**config.mk**
```make
export PLATFORM = asap7
export DESIGN_NAME = instr_assembler
export DESIGN_NICKNAME = d
export VERILOG_FILES = /design/src/rtl/instr_pkg.sv /design/src/rtl/instr_shift8.sv /design/src/rtl/instr_assembler.sv
export SDC_FILE = /design/constraint.sdc
export NUM_CORES = 1
export LEC_CHECK = 0
export ABC_CLOCK_PERIOD_IN_PS = 390
export BUFFER_PORTS_ARGS = -buffer_cell BUFx2_ASAP7_75t_R
export CELL_PAD_IN_SITES_DETAIL_PLACEMENT = 1
export CELL_PAD_IN_SITES_GLOBAL_PLACEMENT = 2
export CORE_MARGIN = 1
export CORE_UTILIZATION = 36
export CORNER = WC
export CTS_CLUSTER_SIZE = 25
export DETAILED_ROUTE_END_ITERATION = 16
export PLACE_DENSITY = 0.74
export SLEW_MARGIN = 10
export SYNTH_ARGS = -nofsm -noshare
export SYNTH_HDL_FRONTEND = slang
export SYNTH_SLANG_ARGS = --single-unit
export TNS_END_PERCENT = 50
```
**constraint.sdc**
```tcl
# times in ps, capacitances in fF
create_clock -name clock -period 390 [get_ports clock]
set_input_delay 19.5 -clock clock [delete_from_list [all_inputs] [get_ports clock]]
set_output_delay 19.5 -clock clock [all_outputs]
set_load 2 [all_outputs]
```
**src/rtl/instr_pkg.sv**
```systemverilog
`default_nettype none
// ============================================================================
//  Module      : instr_pkg
//  Description : Shared types and constants for the instruction assembler
//                and the downstream instruction register stage.
//  Revision    : 1.0 - initial release
// ============================================================================
package instr_pkg;

    // Bytes per frame: one opcode, four address bytes, four data bytes
    localparam int FRAME_LEN = 9;

    // Bytes per multi-byte field, and the byte index of the last one
    localparam int       FIELD_BYTES    = (FRAME_LEN - 1) / 2;
    localparam logic [1:0] LAST_FIELD_IDX = 2'(FIELD_BYTES - 1);

    // Assembled instruction, packed as {address, data, opcode}
    typedef struct packed {
        logic [31:0] address;
        logic [31:0] data;
        logic [7:0]  opcode;
    } instruction_word_t;

    // Frame parser states
    typedef enum logic [1:0] {
        S_OPC  = 2'd0,
        S_ADDR = 2'd1,
        S_DATA = 2'd2
    } state_t;

endpackage
`default_nettype wire

```
**src/rtl/instr_shift8.sv**
```systemverilog
`default_nettype none
// ============================================================================
//  Module      : instr_shift8
//  Description : 32-bit shift register taking one byte per enabled cycle,
//                MSB byte first. word_o shows the value the register holds
//                after the current edge, so a field completed on this edge
//                can be captured downstream on the same edge.
//  Revision    : 1.0 - initial release
// ============================================================================
module instr_shift8 (
    input  logic        clock,
    input  logic        resetN,
    input  logic        clr_i,
    input  logic        en_i,
    input  logic [7:0]  byte_i,
    output logic [31:0] word_o
);

    logic [31:0] shift_q;
    logic [31:0] shift_d;

    // Next value: clear wins over shift, otherwise hold
    always_comb begin
        shift_d = shift_q;
        if (clr_i) begin
            shift_d = '0;
        end else if (en_i) begin
            shift_d = {shift_q[23:0], byte_i};
        end
    end

    // Shift register with asynchronous active-low reset
    always_ff @(posedge clock or negedge resetN) begin
        if (!resetN) begin
            shift_q <= '0;
        end else begin
            shift_q <= shift_d;
        end
    end

    assign word_o = shift_d;

endmodule
`default_nettype wire

```
**src/rtl/instr_assembler.sv**
```systemverilog
`default_nettype none
// ============================================================================
//  Module      : instr_assembler
//  Description : Assembles 9-byte serial frames (opcode, address MSB first,
//                data MSB first) into a 72-bit instruction word with a
//                valid/ready output handshake and a framing error pulse.
//  Revision    : 1.0 - initial release
// ============================================================================
module instr_assembler
    import instr_pkg::*;
#(
    parameter logic [7:0] ILLEGAL_OPCODE = 8'hFF,
    parameter int         CNT_W          = 16
) (
    input  logic              clock,
    input  logic              resetN,
    input  logic [7:0]        in_byte,
    input  logic              in_sof,
    input  logic              in_valid,
    output logic              in_ready,
    output instruction_word_t out_word,
    output logic              out_valid,
    input  logic              out_ready,
    output logic              err_frame,
    output logic [CNT_W-1:0]  frame_count
);

    state_t            state_q, state_d;
    logic [1:0]        idx_q, idx_d;
    logic [7:0]        opc_q, opc_d;
    logic              err_q, err_d;
    logic              valid_q, valid_d;
    instruction_word_t word_q, word_d;
    logic [CNT_W-1:0]  cnt_q, cnt_d;

    logic              accept;
    logic              handshake;
    logic              shift_clr;
    logic              addr_en;
    logic              data_en;
    logic              load_word;
    logic [31:0]       addr_word;
    logic [31:0]       data_word;

    // A full word that downstream has not taken blocks further input
    assign in_ready  = !(valid_q && !out_ready);
    assign accept    = in_valid && in_ready;
    assign handshake = valid_q && out_ready;

    instr_shift8 u_addr (
        .clock  (clock),
        .resetN (resetN),
        .clr_i  (shift_clr),
        .en_i   (addr_en),
        .byte_i (in_byte),
        .word_o (addr_word)
    );

    instr_shift8 u_data (
        .clock  (clock),
        .resetN (resetN),
        .clr_i  (shift_clr),
        .en_i   (data_en),
        .byte_i (in_byte),
        .word_o (data_word)
    );

    // Frame parser: sof always restarts, illegal opcodes and stray bytes flag errors
    always_comb begin
        state_d   = state_q;
        idx_d     = idx_q;
        opc_d     = opc_q;
        err_d     = 1'b0;
        shift_clr = 1'b0;
        addr_en   = 1'b0;
        data_en   = 1'b0;
        load_word = 1'b0;
        if (accept) begin
            if (in_sof) begin
                // A sof outside S_OPC aborts a partial frame; one pulse covers
                // the abort and an illegal opcode arriving together
                err_d = (state_q != S_OPC) || (in_byte == ILLEGAL_OPCODE);
                idx_d = 2'd0;
                if (in_byte == ILLEGAL_OPCODE) begin
                    state_d = S_OPC;
                end else begin
                    opc_d     = in_byte;
                    state_d   = S_ADDR;
                    shift_clr = 1'b1;
                end
            end else begin
                case (state_q)
                    S_ADDR: begin
                        addr_en = 1'b1;
                        if (idx_q == LAST_FIELD_IDX) begin
                            state_d = S_DATA;
                            idx_d   = 2'd0;
                        end else begin
                            idx_d = idx_q + 2'd1;
                        end
                    end
                    S_DATA: begin
                        data_en = 1'b1;
                        if (idx_q == LAST_FIELD_IDX) begin
                            load_word = 1'b1;
                            state_d   = S_OPC;
                            idx_d     = 2'd0;
                        end else begin
                            idx_d = idx_q + 2'd1;
                        end
                    end
                    default: begin
                        err_d = 1'b1;
                    end
                endcase
            end
        end
    end

    // Output stage: a new word overrides the clear from a same-cycle handshake
    always_comb begin
        word_d  = word_q;
        valid_d = valid_q;
        cnt_d   = cnt_q;
        if (handshake) begin
            valid_d = 1'b0;
            cnt_d   = cnt_q + CNT_W'(1);
        end
        if (load_word) begin
            valid_d        = 1'b1;
            word_d.address = addr_word;
            word_d.data    = data_word;
            word_d.opcode  = opc_q;
        end
    end

    // State and output registers with asynchronous active-low reset
    always_ff @(posedge clock or negedge resetN) begin
        if (!resetN) begin
            state_q <= S_OPC;
            idx_q   <= 2'd0;
            opc_q   <= 8'd0;
            err_q   <= 1'b0;
            valid_q <= 1'b0;
            word_q  <= '0;
            cnt_q   <= '0;
        end else begin
            state_q <= state_d;
            idx_q   <= idx_d;
            opc_q   <= opc_d;
            err_q   <= err_d;
            valid_q <= valid_d;
            word_q  <= word_d;
            cnt_q   <= cnt_d;
        end
    end

    assign out_word    = word_q;
    assign out_valid   = valid_q;
    assign err_frame   = err_q;
    assign frame_count = cnt_q;

endmodule
`default_nettype wire
```
# After elaboration in Yosys (flattened, before gate mapping)
# Cells that the tools add are included.
dict set report totals {
  reg_bits 166
  input_bits 13
  elab_cells 64
}
dict set report op_classes {
  addsub 2
  n_eq_ne 6
  muxes 30
  bitwise 1
  n_reduce_logical 14
}
# cell n
set ops {}
lappend ops {{$mux 32} 4}
lappend ops {{$mux 1} 19}
lappend ops {{$add 16x1->16 const B} 1}
lappend ops {{$mux 2} 6}
lappend ops {{$eq 8x8->1 const B} 1}
lappend ops {{$ne 3x3->1 const B} 2}
lappend ops {{$reduce_bool 2->1} 3}
lappend ops {{$eq 2x2->1 const B} 2}
lappend ops {{$pmux 2 s2} 1}
lappend ops {{$reduce_and 4->1} 1}
lappend ops {{$logic_and 1x1->1} 3}
lappend ops {{$reduce_and 3->1} 1}
lappend ops {{$reduce_bool 3->1} 1}
lappend ops {{$add 2x1->2 const B} 1}
lappend ops {{$eq 2x1->1 const B} 1}
lappend ops {{$logic_not 1->1} 2}
lappend ops {{$reduce_and 2->1} 1}
lappend ops {{$reduce_or 2->1} 1}
lappend ops {{$logic_or 1x1->1} 1}
lappend ops {{$not 1->1} 1}

# Logic depth before layout (Yosys ltp)
# Gate-level depths: netlist of run 1.
dict set report depth {
  word_depth 7
  ltp_mapped 8
  depth_no_buf 4
}

# By module
# Synthesis of run 1 repeated with hierarchy kept, for this count alone.
dict set report hier_totals {
  cells_unflattened 781
  area_unflattened_um2 117.398
}
# module instances cells_per_inst area_each_um2 seq_area_each_um2
set by_module_without_submodules {}
lappend by_module_without_submodules {instr_assembler 1 453 67.272 38.666}
lappend by_module_without_submodules {instr_shift8 2 164 25.063 12.131}

# Least setup slack after synthesis of run 1
# No wires, ideal clock.
dict set report synth_timing {
  path_type {reg-to-reg}
  start {register idx_q[0]}
  end {register word_q, in the netlist out_word[6]}
  t_arrival_ps 377.7
  required_ps 355.4
  slack_ps -22.2
  path_stages_with_launch 5
  n_path_buf 1
  period_less_slack_ps 412.2
  cell_sequence {DFFASRHQNx1 > NOR2x1 > AND5x2 > BUFx2 > OA21x2}
}
dict set report synth_via {
  elab_chain_cells 5
}
# item line_no
set synth_lines {}
lappend synth_lines {{start, declared} instr_assembler.sv:29} ;# logic [1:0] idx_q, idx_d;
lappend synth_lines {{start signal, assigned} instr_assembler.sv:149} ;# idx_q <= idx_d;
lappend synth_lines {{$eq 2x2->1} instr_assembler.sv:104} ;# if (idx_q == LAST_FIELD_IDX) begin
lappend synth_lines {{$mux 1} instr_assembler.sv:104}
lappend synth_lines {{$mux 1} instr_assembler.sv:92} ;# case (state_q)
lappend synth_lines {{$mux 1} instr_assembler.sv:79} ;# if (in_sof) begin
lappend synth_lines {{$mux 1} instr_assembler.sv:78} ;# if (accept) begin
lappend synth_lines {{end signal, assigned} instr_assembler.sv:153} ;# word_q <= word_d;
lappend synth_lines {{end, declared} instr_assembler.sv:33} ;# instruction_word_t word_q, word_d;
# No other way between the ends.
# A chain may end at the register's enable or synchronous reset.

# Final worst setup path of run 1
dict set report layout_timing {
  start {register cnt_q[3] (netlist: frame_count[3])}
  end {register cnt_q[15] (netlist: frame_count[15])}
}
dict set report layout_via {
  elab_chain_cells 1
}
# item line_no
set layout_lines {}
lappend layout_lines {{start, declared} instr_assembler.sv:34} ;# logic [CNT_W-1:0] cnt_q, cnt_d;
lappend layout_lines {{start signal, assigned} instr_assembler.sv:154} ;# cnt_q <= cnt_d;
lappend layout_lines {{$add 16x1->16} instr_assembler.sv:127} ;# cnt_d = cnt_q + CNT_W'(1);
# No other way between the ends.

==> flow_metrics.env, run 1 <==
export IMPL_outcome="finished, violations left"
export IMPL_violations="negative setup slack"
export IMPL_reg2reg_to="frame_count[15]"
export IMPL_placed_cells=1080
export IMPL_grt_pass1_wl_um=3560
export IMPL_clockBufferDepth=2
export IMPL_worst_r2r_path_depth=5
export IMPL_ir_worst_vdd_mv=2.69
export IMPL_grt_start_max_net_pins=59
export IMPL_hold_viol_final=0
export IMPL_viasPerCell=6.30
export IMPL_core_area_um2=301
export IMPL_grtUsagem3_pct=14.1
export IMPL_drv_cap=0
export IMPL_synthFlopType="DFFASRHQNx1"
export IMPL_synth_distinct_cells=26
export IMPL_rows=64
export IMPL_crit_start="frame_count[3]"
export IMPL_crit_end="frame_count[15]"
export IMPL_htree_levels=4
export IMPL_gp_congestion=0.534
export IMPL_vias=7191
export IMPL_path_clk_slew_ps=25
export IMPL_tightest_slew_ps=232
export IMPL_pwr_share_seq_pct=42.8
export IMPL_grt_usage_pct=7.33
export IMPL_p_switching_mw=0.227
export IMPL_fp_dieW_um=19.5
export IMPL_power_mw=0.764
export IMPL_start_kind="flip-flop"
export IMPL_cts_buffers=17
export IMPL_stdcell_count=1141
export IMPL_syn_instance_count=750
export IMPL_p_per_area_nw_per_um2=5770
export IMPL_setup_viol=17
export IMPL_ys_seq_elements=158
export IMPL_cts_tree="done"
export IMPL_numPortBuffers=103
export IMPL_yosysSeqAreaShare_pct=54.4
export IMPL_grt_ovfl_total=0
export IMPL_drt_pass1_iterations=6
export IMPL_drive_gt1_share_pct=33.2
export IMPL_synth_warnings=1
export IMPL_endpoint_kind="flip-flop"
export IMPL_async_flop_share_pct=100
export IMPL_grt_pass1_vias=6749
export IMPL_initial_core_util_pct=36.5
export IMPL_antenna_cells=0
export IMPL_syn_cell_area_um2=110
export IMPL_utilization_pct=43.9
export IMPL_fmax_ghz=2.55
export IMPL_detail_route_iter0_violations=170
export IMPL_cts_root_buf="BUFx4"
export IMPL_post_route_period_util_pct=101
export IMPL_wl_per_cell_um=1.95
export IMPL_ios=104
export IMPL_crit_type="flip-flop to flip-flop"
export IMPL_final_max_slew_viol_count=0
export IMPL_cp_arrival_ps=484
export IMPL_clk_latency_ps=125
export IMPL_finalWirelength_um=2230
export IMPL_final_common_cell="BUFx2"
export IMPL_post_dp_hpwl_um=1540
export IMPL_grtUsagem4_pct=2.10
export IMPL_area_growth_syn_to_layout_pct=20.4
export IMPL_die_area_um2=379
export IMPL_ant_nets=0
export IMPL_maxSlewHeadroom_pct=27.5
export IMPL_drc_errors=0
export IMPL_cp_required_ps=481
export IMPL_crit_fanout=9
export IMPL_busiest_layer="M2"
export IMPL_p_leak_nw=1390
export IMPL_grtUsagem2_pct=18.1
export IMPL_clock_skew_ps=8.84
export IMPL_fin_nets=1016
export IMPL_p_sw_share_pct=29.7
export IMPL_syn_avg_cell_area_um2=0.147
export IMPL_layout_setup_ws_ps=-2.28
export IMPL_clockPowerShare_pct=41.8
export IMPL_place_worst_setup_slack_ps=-3.08
export IMPL_fin_crit_ps=392
export IMPL_rsz0062_at_grt="true"
export IMPL_min_path_type="input port to asynchronous set/reset pin"
export IMPL_p_int_mw=0.536
export IMPL_tns_ps=-16.7
export IMPL_r2r_slack_ps=-2
export IMPL_reg2reg_from="frame_count[3]"
export IMPL_die_h_um=19.5
export IMPL_n_fill_cell=1908
export IMPL_comb_power_share_pct=15.3
export IMPL_clock_sinks=158
export IMPL_final_cell_mix="BUFx2 (160), DFFASRHQNx1 (158), TIEHIx1 (158)"
timing repair:
action,4_1_cts,5_1_grt
endpoints found under the hold margin,198,4
endpoints found under the setup margin,18,82
setup buffers,2,1
resized for setup,2,10
gates cloned,1,0
pin swaps,3,9
hold buffers,25,3
cell usage after synthesis, types with 10 or more instances:
library cell | number | area, µm²
BUFx3 | 12 | 1.05
OA21x2 | 18 | 1.84
DFFASRHQNx1 | 158 | 59.9
AND2x2 | 28 | 2.45
OAI21x1 | 38 | 4.43
BUFx2 | 86 | 6.27
NAND2x1 | 82 | 7.17
XNOR2x2 | 10 | 1.60
OA211x2 | 58 | 6.77
AO21x1 | 31 | 2.71
OR4x1 | 39 | 3.98
INVx1 | 145 | 6.34
power groups by stage:
stage	Sequential [mW]	Clock, mW	Combinational, mW
after floorplan	0.330	0	0.0999
after global placement	0.334	0	0.112
after CTS	0.328	0.326	0.117
after detailed placement	0.334	0	0.113
final	0.327	0.320	0.117
after global routing	0.329	0.337	0.125
worst min-delay path by stage:
stage	endpoint	slack [ps]	depth (start not counted)
floorplan	err_frame	-9	0
global placement	out_word[32]	37	1
detailed placement	out_word[28]	36	1
CTS	opc_q[5]	0.1	4
global route	opc_q[4]	1	4
finish	out_word[62]	5	5
registers in the layout (all words and copies together) (netlist names):
register,flops
u_addr.shift_q,32
out_word,72
state_q,2
opc_q,8
out_valid,1
frame_count,16
idx_q,2
err_frame,1
u_data.shift_q,24
stage by stage:
stage                     area, µm²  hold slack [ps]
after CTS                       132            0.138
after global routing            132             1.37
after floorplan                 118            -8.75
after global placement          125             36.7
final                           132             5.21
after detailed placement        125             36.2
logic make-up after synthesis:
logic type      after synthesis  synth area share [%]
compound gates              155                  15.7
buf+inv                     252                  13.5
other cells                   1                0.0398
flops                       158                  54.4
xor+xnor                     13                  1.94
simple gates                171                  14.4
metal layers:
metal  vias to the layer above  routed length, µm
M7                           -                  0
M3                         323               1060
M4                          66                155
M5                           0                 48
M6                           0                  0
M2                        4121                959
M1                        2681                  -
final cells by class:
cell class,count,area [µm²],area share (%)
Clock buffer,22,4.13,3.12
Clock inverter,7,0.860,0.649
Inverter,146,6.42,4.84
Multi-Input combinational cell,339,35.4,26.7
Sequential cell,158,59.9,45.2
Tap cell,128,3.73,2.82
Tie cell,158,6.91,5.22
Timing Repair Buffer,183,15.1,11.4
critical path, cell delays in order, from the launching register on:
cell         delay [ps]
DFFASRHQNx1          96
OR4x1                60
OR4x1                65
BUFx6f               36
OR3x1                53
XNOR2x2              45
Note: power is estimated with default switching activity, not from simulation.
==> run 2, diff against run 1 <==
Settings changed: TNS_END_PERCENT 50 to not set.
==> run 2 against run 1 <==
The run still ends with negative setup slack unresolved. Maximum frequency fell by 1.2%. Sequential power is essentially flat. Highest routed layer unchanged. Register-to-register slack worse by 5 ps. Largest cell class unchanged. Critical path type unchanged. Die area stayed put. Final cell count increased by 1.8%.
==> flow_metrics.env, run 2 (synthesis results as in run 1) <==
export IMPL_outcome="finished, violations left"
export IMPL_violations="negative setup slack"
export IMPL_ant_nets=0
export IMPL_die_area_um2=379
export IMPL_post_route_period_util_pct=102
export IMPL_cts_tree="done"
export IMPL_ios=104
export IMPL_wl_per_cell_um=1.99
export IMPL_worst_hold_slack_ps=1.35
export IMPL_fin_crit_ps=397
export IMPL_finalWirelength_um=2320
export IMPL_setup_viol=35
export IMPL_p_per_area_nw_per_um2=5820
export IMPL_placed_cells=1077
export IMPL_cts_buffers=17
export IMPL_p_switching_mw=0.237
export IMPL_detail_route_iter0_violations=169
export IMPL_core_area_um2=301
export IMPL_stdcell_count=1161
export IMPL_rsz0062_at_grt="true"
export IMPL_drive_gt1_share_pct=34.6
export IMPL_vias=7256
export IMPL_grt_usage_pct=7.36
export IMPL_htree_levels=4
export IMPL_crit_type="flip-flop to flip-flop"
export IMPL_grt_pass1_wl_um=3560
export IMPL_antenna_cells=0
export IMPL_clockBufferDepth=2
export IMPL_pwr_share_seq_pct=41.7
export IMPL_crit_fanout=16
export IMPL_path_clk_slew_ps=24
export IMPL_grt_start_max_net_pins=56
export IMPL_viasPerCell=6.25
export IMPL_initial_core_util_pct=36.5
export IMPL_post_dp_hpwl_um=1530
export IMPL_clock_skew_ps=8.21
export IMPL_p_leak_nw=1450
export IMPL_largest_reg_flops=72
export IMPL_p_int_mw=0.545
export IMPL_clockPowerShare_pct=42.8
export IMPL_n_fill_cell=1937
export IMPL_fin_nets=1033
export IMPL_hold_viol_final=0
export IMPL_tns_ps=-59.5
export IMPL_endpoint_kind="flip-flop"
export IMPL_cts_root_buf="BUFx4"
export IMPL_placed_area_um2=124
export IMPL_rows=64
export IMPL_min_path_type="input port to asynchronous set/reset pin"
export IMPL_fin_area_um2=135
export IMPL_grt_ovfl_total=0
export IMPL_clock_sinks=158
export IMPL_drc_errors=0
export IMPL_start_kind="flip-flop"
export IMPL_final_cell_mix="BUFx2 (166), DFFASRHQNx1 (158), TIEHIx1 (158)"
export IMPL_drt_pass1_iterations=4
export IMPL_clk_latency_ps=126
export IMPL_die_h_um=19.5
export IMPL_p_sw_share_pct=30.3
export IMPL_cp_arrival_ps=490
export IMPL_gp_congestion=0.521
export IMPL_power_mw=0.784
export IMPL_comb_power_share_pct=15.5
export IMPL_grt_pass1_vias=6801
export IMPL_layout_setup_ws_ps=-6.86
export IMPL_maxSlewHeadroom_pct=43.3
export IMPL_tightest_slew_ps=182
export IMPL_final_max_slew_viol_count=0
export IMPL_drv_cap=0
export IMPL_area_growth_syn_to_layout_pct=22.5
export IMPL_ir_worst_vdd_mv=2.41
export IMPL_numPortBuffers=103
export IMPL_fmax_ghz=2.52
export IMPL_cp_required_ps=483
export IMPL_final_common_cell="BUFx2"
export IMPL_fp_dieW_um=19.5
==> run 2: cell types whose count changed in the layout (fill, tap and decap cells not counted), moves of 2 or more <==
cell     before  now
BUFx3         4    9
BUFx4f        0    2
BUFx12f       2    4
BUFx8         1    4
BUFx2       160  166
==> run 2: layout make-up <==
type	count	area, µm²	area share [%]
sequential	158	59.9	44.4
inverter	146	6.42	4.76
timing repair buffer	200	17.0	12.6
clock buffer	22	4.20	3.12
multi-input combinational	339	35.4	26.3
tap	128	3.73	2.77
tie	158	6.91	5.13
clock inverter	10	1.15	0.855
==> run 2: final timing paths <==
kind | startpoint | endpoint | slack [ps] | depth (start not counted)
setup / recovery | out_valid | u_data.shift_q[0] | -7 | 5
hold / removal | resetN | out_word[57] | 1 | 5
setup reg to reg | out_valid | u_data.shift_q[0] | -7 | 5
hold reg to reg | out_word[46] | out_word[46] | 81 | 1
max in group asynchronous | resetN | out_word[17] | 314 | 5
min in group clock | in_byte[3] | out_word[11] | 6 | 5
==> run 2: through the flow <==
| stage | utilization [%] | worst slack [ps] |
|---|---|---|
| after floorplan | - | -12.3 |
| after global placement | 41.3 | 0.156 |
| after detailed placement | 41.3 | -1.29 |
| after CTS | 44.0 | -4.32 |
| after global routing | 44.7 | -17.1 |
| final | 44.7 | -6.86 |
==> run 2: per-layer routing <==
| layer | vias up | track usage [%] | wire, µm |
|---|---|---|---|
| M1 | 2717 | - | - |
| M6 | 0 | 0 | 0 |
| M3 | 283 | 15.5 | 1210 |
| M7 | - | 0 | 0 |
| M5 | 0 | 1.82 | 59 |
| M4 | 83 | 2.03 | 128 |
| M2 | 4173 | 16.5 | 923 |
==> run 2: critical path, stage by stage, from the launching register on <==
cell and delay [ps]:
DFFASRHQNx1 105, OAI21x1 41, OR4x2 100, BUFx4f 55, NAND2x1 21, OA211x2 41
==> run 2: what timing repair did <==
| item | in CTS | in global routing |
|---|---|---|
| pin swaps | 1 | 26 |
| cloned | 0 | 6 |
| hold endpoints to repair | 179 | 3 |
| endpoints found under the setup margin | 53 | 101 |
| hold buffers | 33 | 3 |
| setup buffers | 6 | 4 |
==> run 2: power groups by stage <==
stage / clock (mW) / combinational (mW) / sequential, mW
after global placement: 0 / 0.111 / 0.333
final: 0.335 / 0.121 / 0.327
after floorplan: 0 / 0.100 / 0.330
after CTS: 0.341 / 0.118 / 0.327
after detailed placement: 0 / 0.112 / 0.334
after global routing: 0.352 / 0.129 / 0.329
==> run 3, diff against run 2 <==
Settings changed: PLACE_DENSITY 0.74 to not set, PLACE_DENSITY_LB_ADDON set to 0.1, REMOVE_ABC_BUFFERS set to 1.
==> run 3 against run 2 <==
The flow now finishes without violations. Count of clock-buffer cells in the layout shrank 1. Clock power fell by 4%. Maximum frequency is 2.0% higher. Wire length increased by 0.39%. Via count about the same. Non-clock buffer count is 10 lower. Combinational power about the same. First-iteration DRC count up 30%. Die area did not move. Flip-flop and latch count unchanged. Largest cell class unchanged.
==> flow_metrics.env, run 3 (synthesis results as in run 1) <==
export IMPL_grt_start_max_net_pins=55
export IMPL_final_common_cell="BUFx2"
export IMPL_wl_m2_um=987
export IMPL_r2r_slack_ps=1
export IMPL_grt_ovfl_total=0
export IMPL_dr_wl_m4_um=126
export IMPL_wl_m3_um=1160
export IMPL_drv_cap=0
export IMPL_path_cells="INVx3 -> OR4x2 -> BUFx2 -> OR3x1 -> OAI21x1"
export IMPL_drt_pass1_iterations=5
export IMPL_htree_levels=4
export IMPL_ios=104
export IMPL_min_path_type="input port to asynchronous set/reset pin"
export IMPL_clock_sinks=158
export IMPL_critPathBufInv=2
export IMPL_finalWirelength_um=2330
export IMPL_viasPerCell=6.32
export IMPL_wl_per_cell_um=2.03
export IMPL_crit_fanout=6
export IMPL_ant_nets=0
export IMPL_gp_congestion=0.525
export IMPL_cts_buffers=17
export IMPL_cts_tree="done"
export IMPL_cp_top_family="simple AND/OR/NAND/NOR gates"
export IMPL_largest_reg_flops=72
export IMPL_clock_skew_ps=8.58
export IMPL_placed_cells=1078
export IMPL_path_clk_slew_ps=26
export IMPL_place_worst_setup_slack_ps=-1.96
export IMPL_detail_route_iter0_violations=219
export IMPL_tightest_slew_ps=188
export IMPL_die_area_um2=379
export IMPL_reg2reg_from="state_q[0]"
export IMPL_final_cell_mix="BUFx2 (163), DFFASRHQNx1 (158), TIEHIx1 (158)"
export IMPL_clockBufferDepth=2
export IMPL_hold_viol_final=0
export IMPL_cts_root_buf="BUFx4"
export IMPL_numPortBuffers=103
export IMPL_maxSlewHeadroom_pct=41.3
export IMPL_grt_pass1_vias=7222
export IMPL_grt_pass1_wl_um=3730
export IMPL_post_route_period_util_pct=99.7
export IMPL_ir_worst_vdd_mv=2.22
export IMPL_worst_r2r_path_depth=5
export IMPL_final_max_slew_viol_count=0
export IMPL_tns_ps=0
export IMPL_post_dp_hpwl_um=1560
export IMPL_p_per_area_nw_per_um2=5780
export IMPL_drive_gt1_share_pct=33.5
export IMPL_cp_arrival_ps=478
export IMPL_p_leak_nw=1410
export IMPL_drc_errors=0
export IMPL_fin_crit_ps=389
export IMPL_core_area_um2=301
export IMPL_vias=7259
export IMPL_fin_area_um2=133
export IMPL_outcome="completed"
export IMPL_reg2reg_to="out_word[10]"
export IMPL_fmax_ghz=2.57
export IMPL_n_fill_cell=1908
export IMPL_worst_path_max_delay_cell="DFFASRHQNx1"
export IMPL_endpoint_kind="flip-flop"
export IMPL_area_growth_syn_to_layout_pct=20.9
export IMPL_stdcell_count=1148
export IMPL_rows=64
export IMPL_top_layer_used="M5"
export IMPL_initial_core_util_pct=36.5
export IMPL_setup_viol=0
export IMPL_antenna_cells=0
export IMPL_start_kind="flip-flop"
export IMPL_grt_usage_pct=7.59
export IMPL_fp_dieW_um=19.5
export IMPL_crit_type="flip-flop to flip-flop"
export IMPL_placed_area_um2=124
export IMPL_slowest_delay_ps=120
export IMPL_die_h_um=19.5
export IMPL_rsz0062_at_grt="true"
export IMPL_layout_setup_ws_ps=1.06
export IMPL_clk_latency_ps=127
export IMPL_cp_required_ps=479
export IMPL_fin_nets=1023
-- run 3: changes by cell type in the layout (fill, tap and decap cells not counted), moves of 2 or more --
cell / previous run / this run
BUFx6f: 15 / 10
BUFx2: 166 / 163
BUFx3: 9 / 6
BUFx4f: 2 / 0
BUFx5: 0 / 2
INVx4: 5 / 3
-- run 3: worst max-delay path by stage --
stage / depth (start not counted) / endpoint / slack [ps] / startpoint
6_report: 5 / out_word[10] / 1 / state_q[0]
5_1_grt: 5 / out_word[10] / -11 / state_q[0]
4_1_cts: 5 / out_word[13] / 0.4 / out_valid
3_5_place_dp: 4 / frame_count[13] / -2 / frame_count[5]
3_3_place_gp: 4 / frame_count[13] / 3 / frame_count[5]
2_1_floorplan: 3 / out_word[13] / -408 / state_q[1]
-- run 3: where the power goes --
part / internal (mW) / total (mW) / switching (mW)
registers: 0.305 / 0.327 / 0.0220
logic: 0.0546 / 0.119 / 0.0633
clock network: 0.181 / 0.323 / 0.142
total: 0.540 / 0.769 / 0.227
-- run 3: repair_timing --
action | in CTS | in global routing
pin swaps | 1 | 24
setup buffers | 1 | 4
hold buffers | 34 | 0
gates cloned | 0 | 2
endpoints found under the hold margin | 172 | 0
setup endpoints to repair | 5 | 109
-- run 3: per-layer routing --
metal / GRT usage [%] / vias to the layer above
M1: - / 2693
M7: 0 / -
M2: 17.6 / 4227
M5: 1.89 / 0
M3: 15.4 / 271
M6: 0 / 0
M4: 2.18 / 68
-- run 3: area by class of cell --
type	instances	area (µm²)	share of cell area, %
repair buffers	190	16.0	12.0
tie cells	158	6.91	5.19
multi-input cells	339	35.3	26.5
inverters	146	6.42	4.82
flip-flops and latches	158	59.9	45.0
well taps	128	3.73	2.81
clock buffers	21	4.16	3.12
clock inverters	8	0.685	0.515
-- run 3: worst reg2reg max path, stage delays in order, from the launching register on --
cell and delay (ps):
DFFASRHQNx1 120, INVx3 20, OR4x2 98, BUFx2 51, OR3x1 51, OAI21x1 14
-- run 3: metrics by stage --
stage          hold WS [ps]  total power, mW  utilization [%]
6_report               2.94            0.769             44.1
5_1_grt              -0.130            0.798             44.1
4_1_cts               0.492            0.775             43.8
3_5_place_dp           45.5            0.445             41.2
3_3_place_gp           46.1            0.443             41.2
2_1_floorplan         -8.75            0.409                -
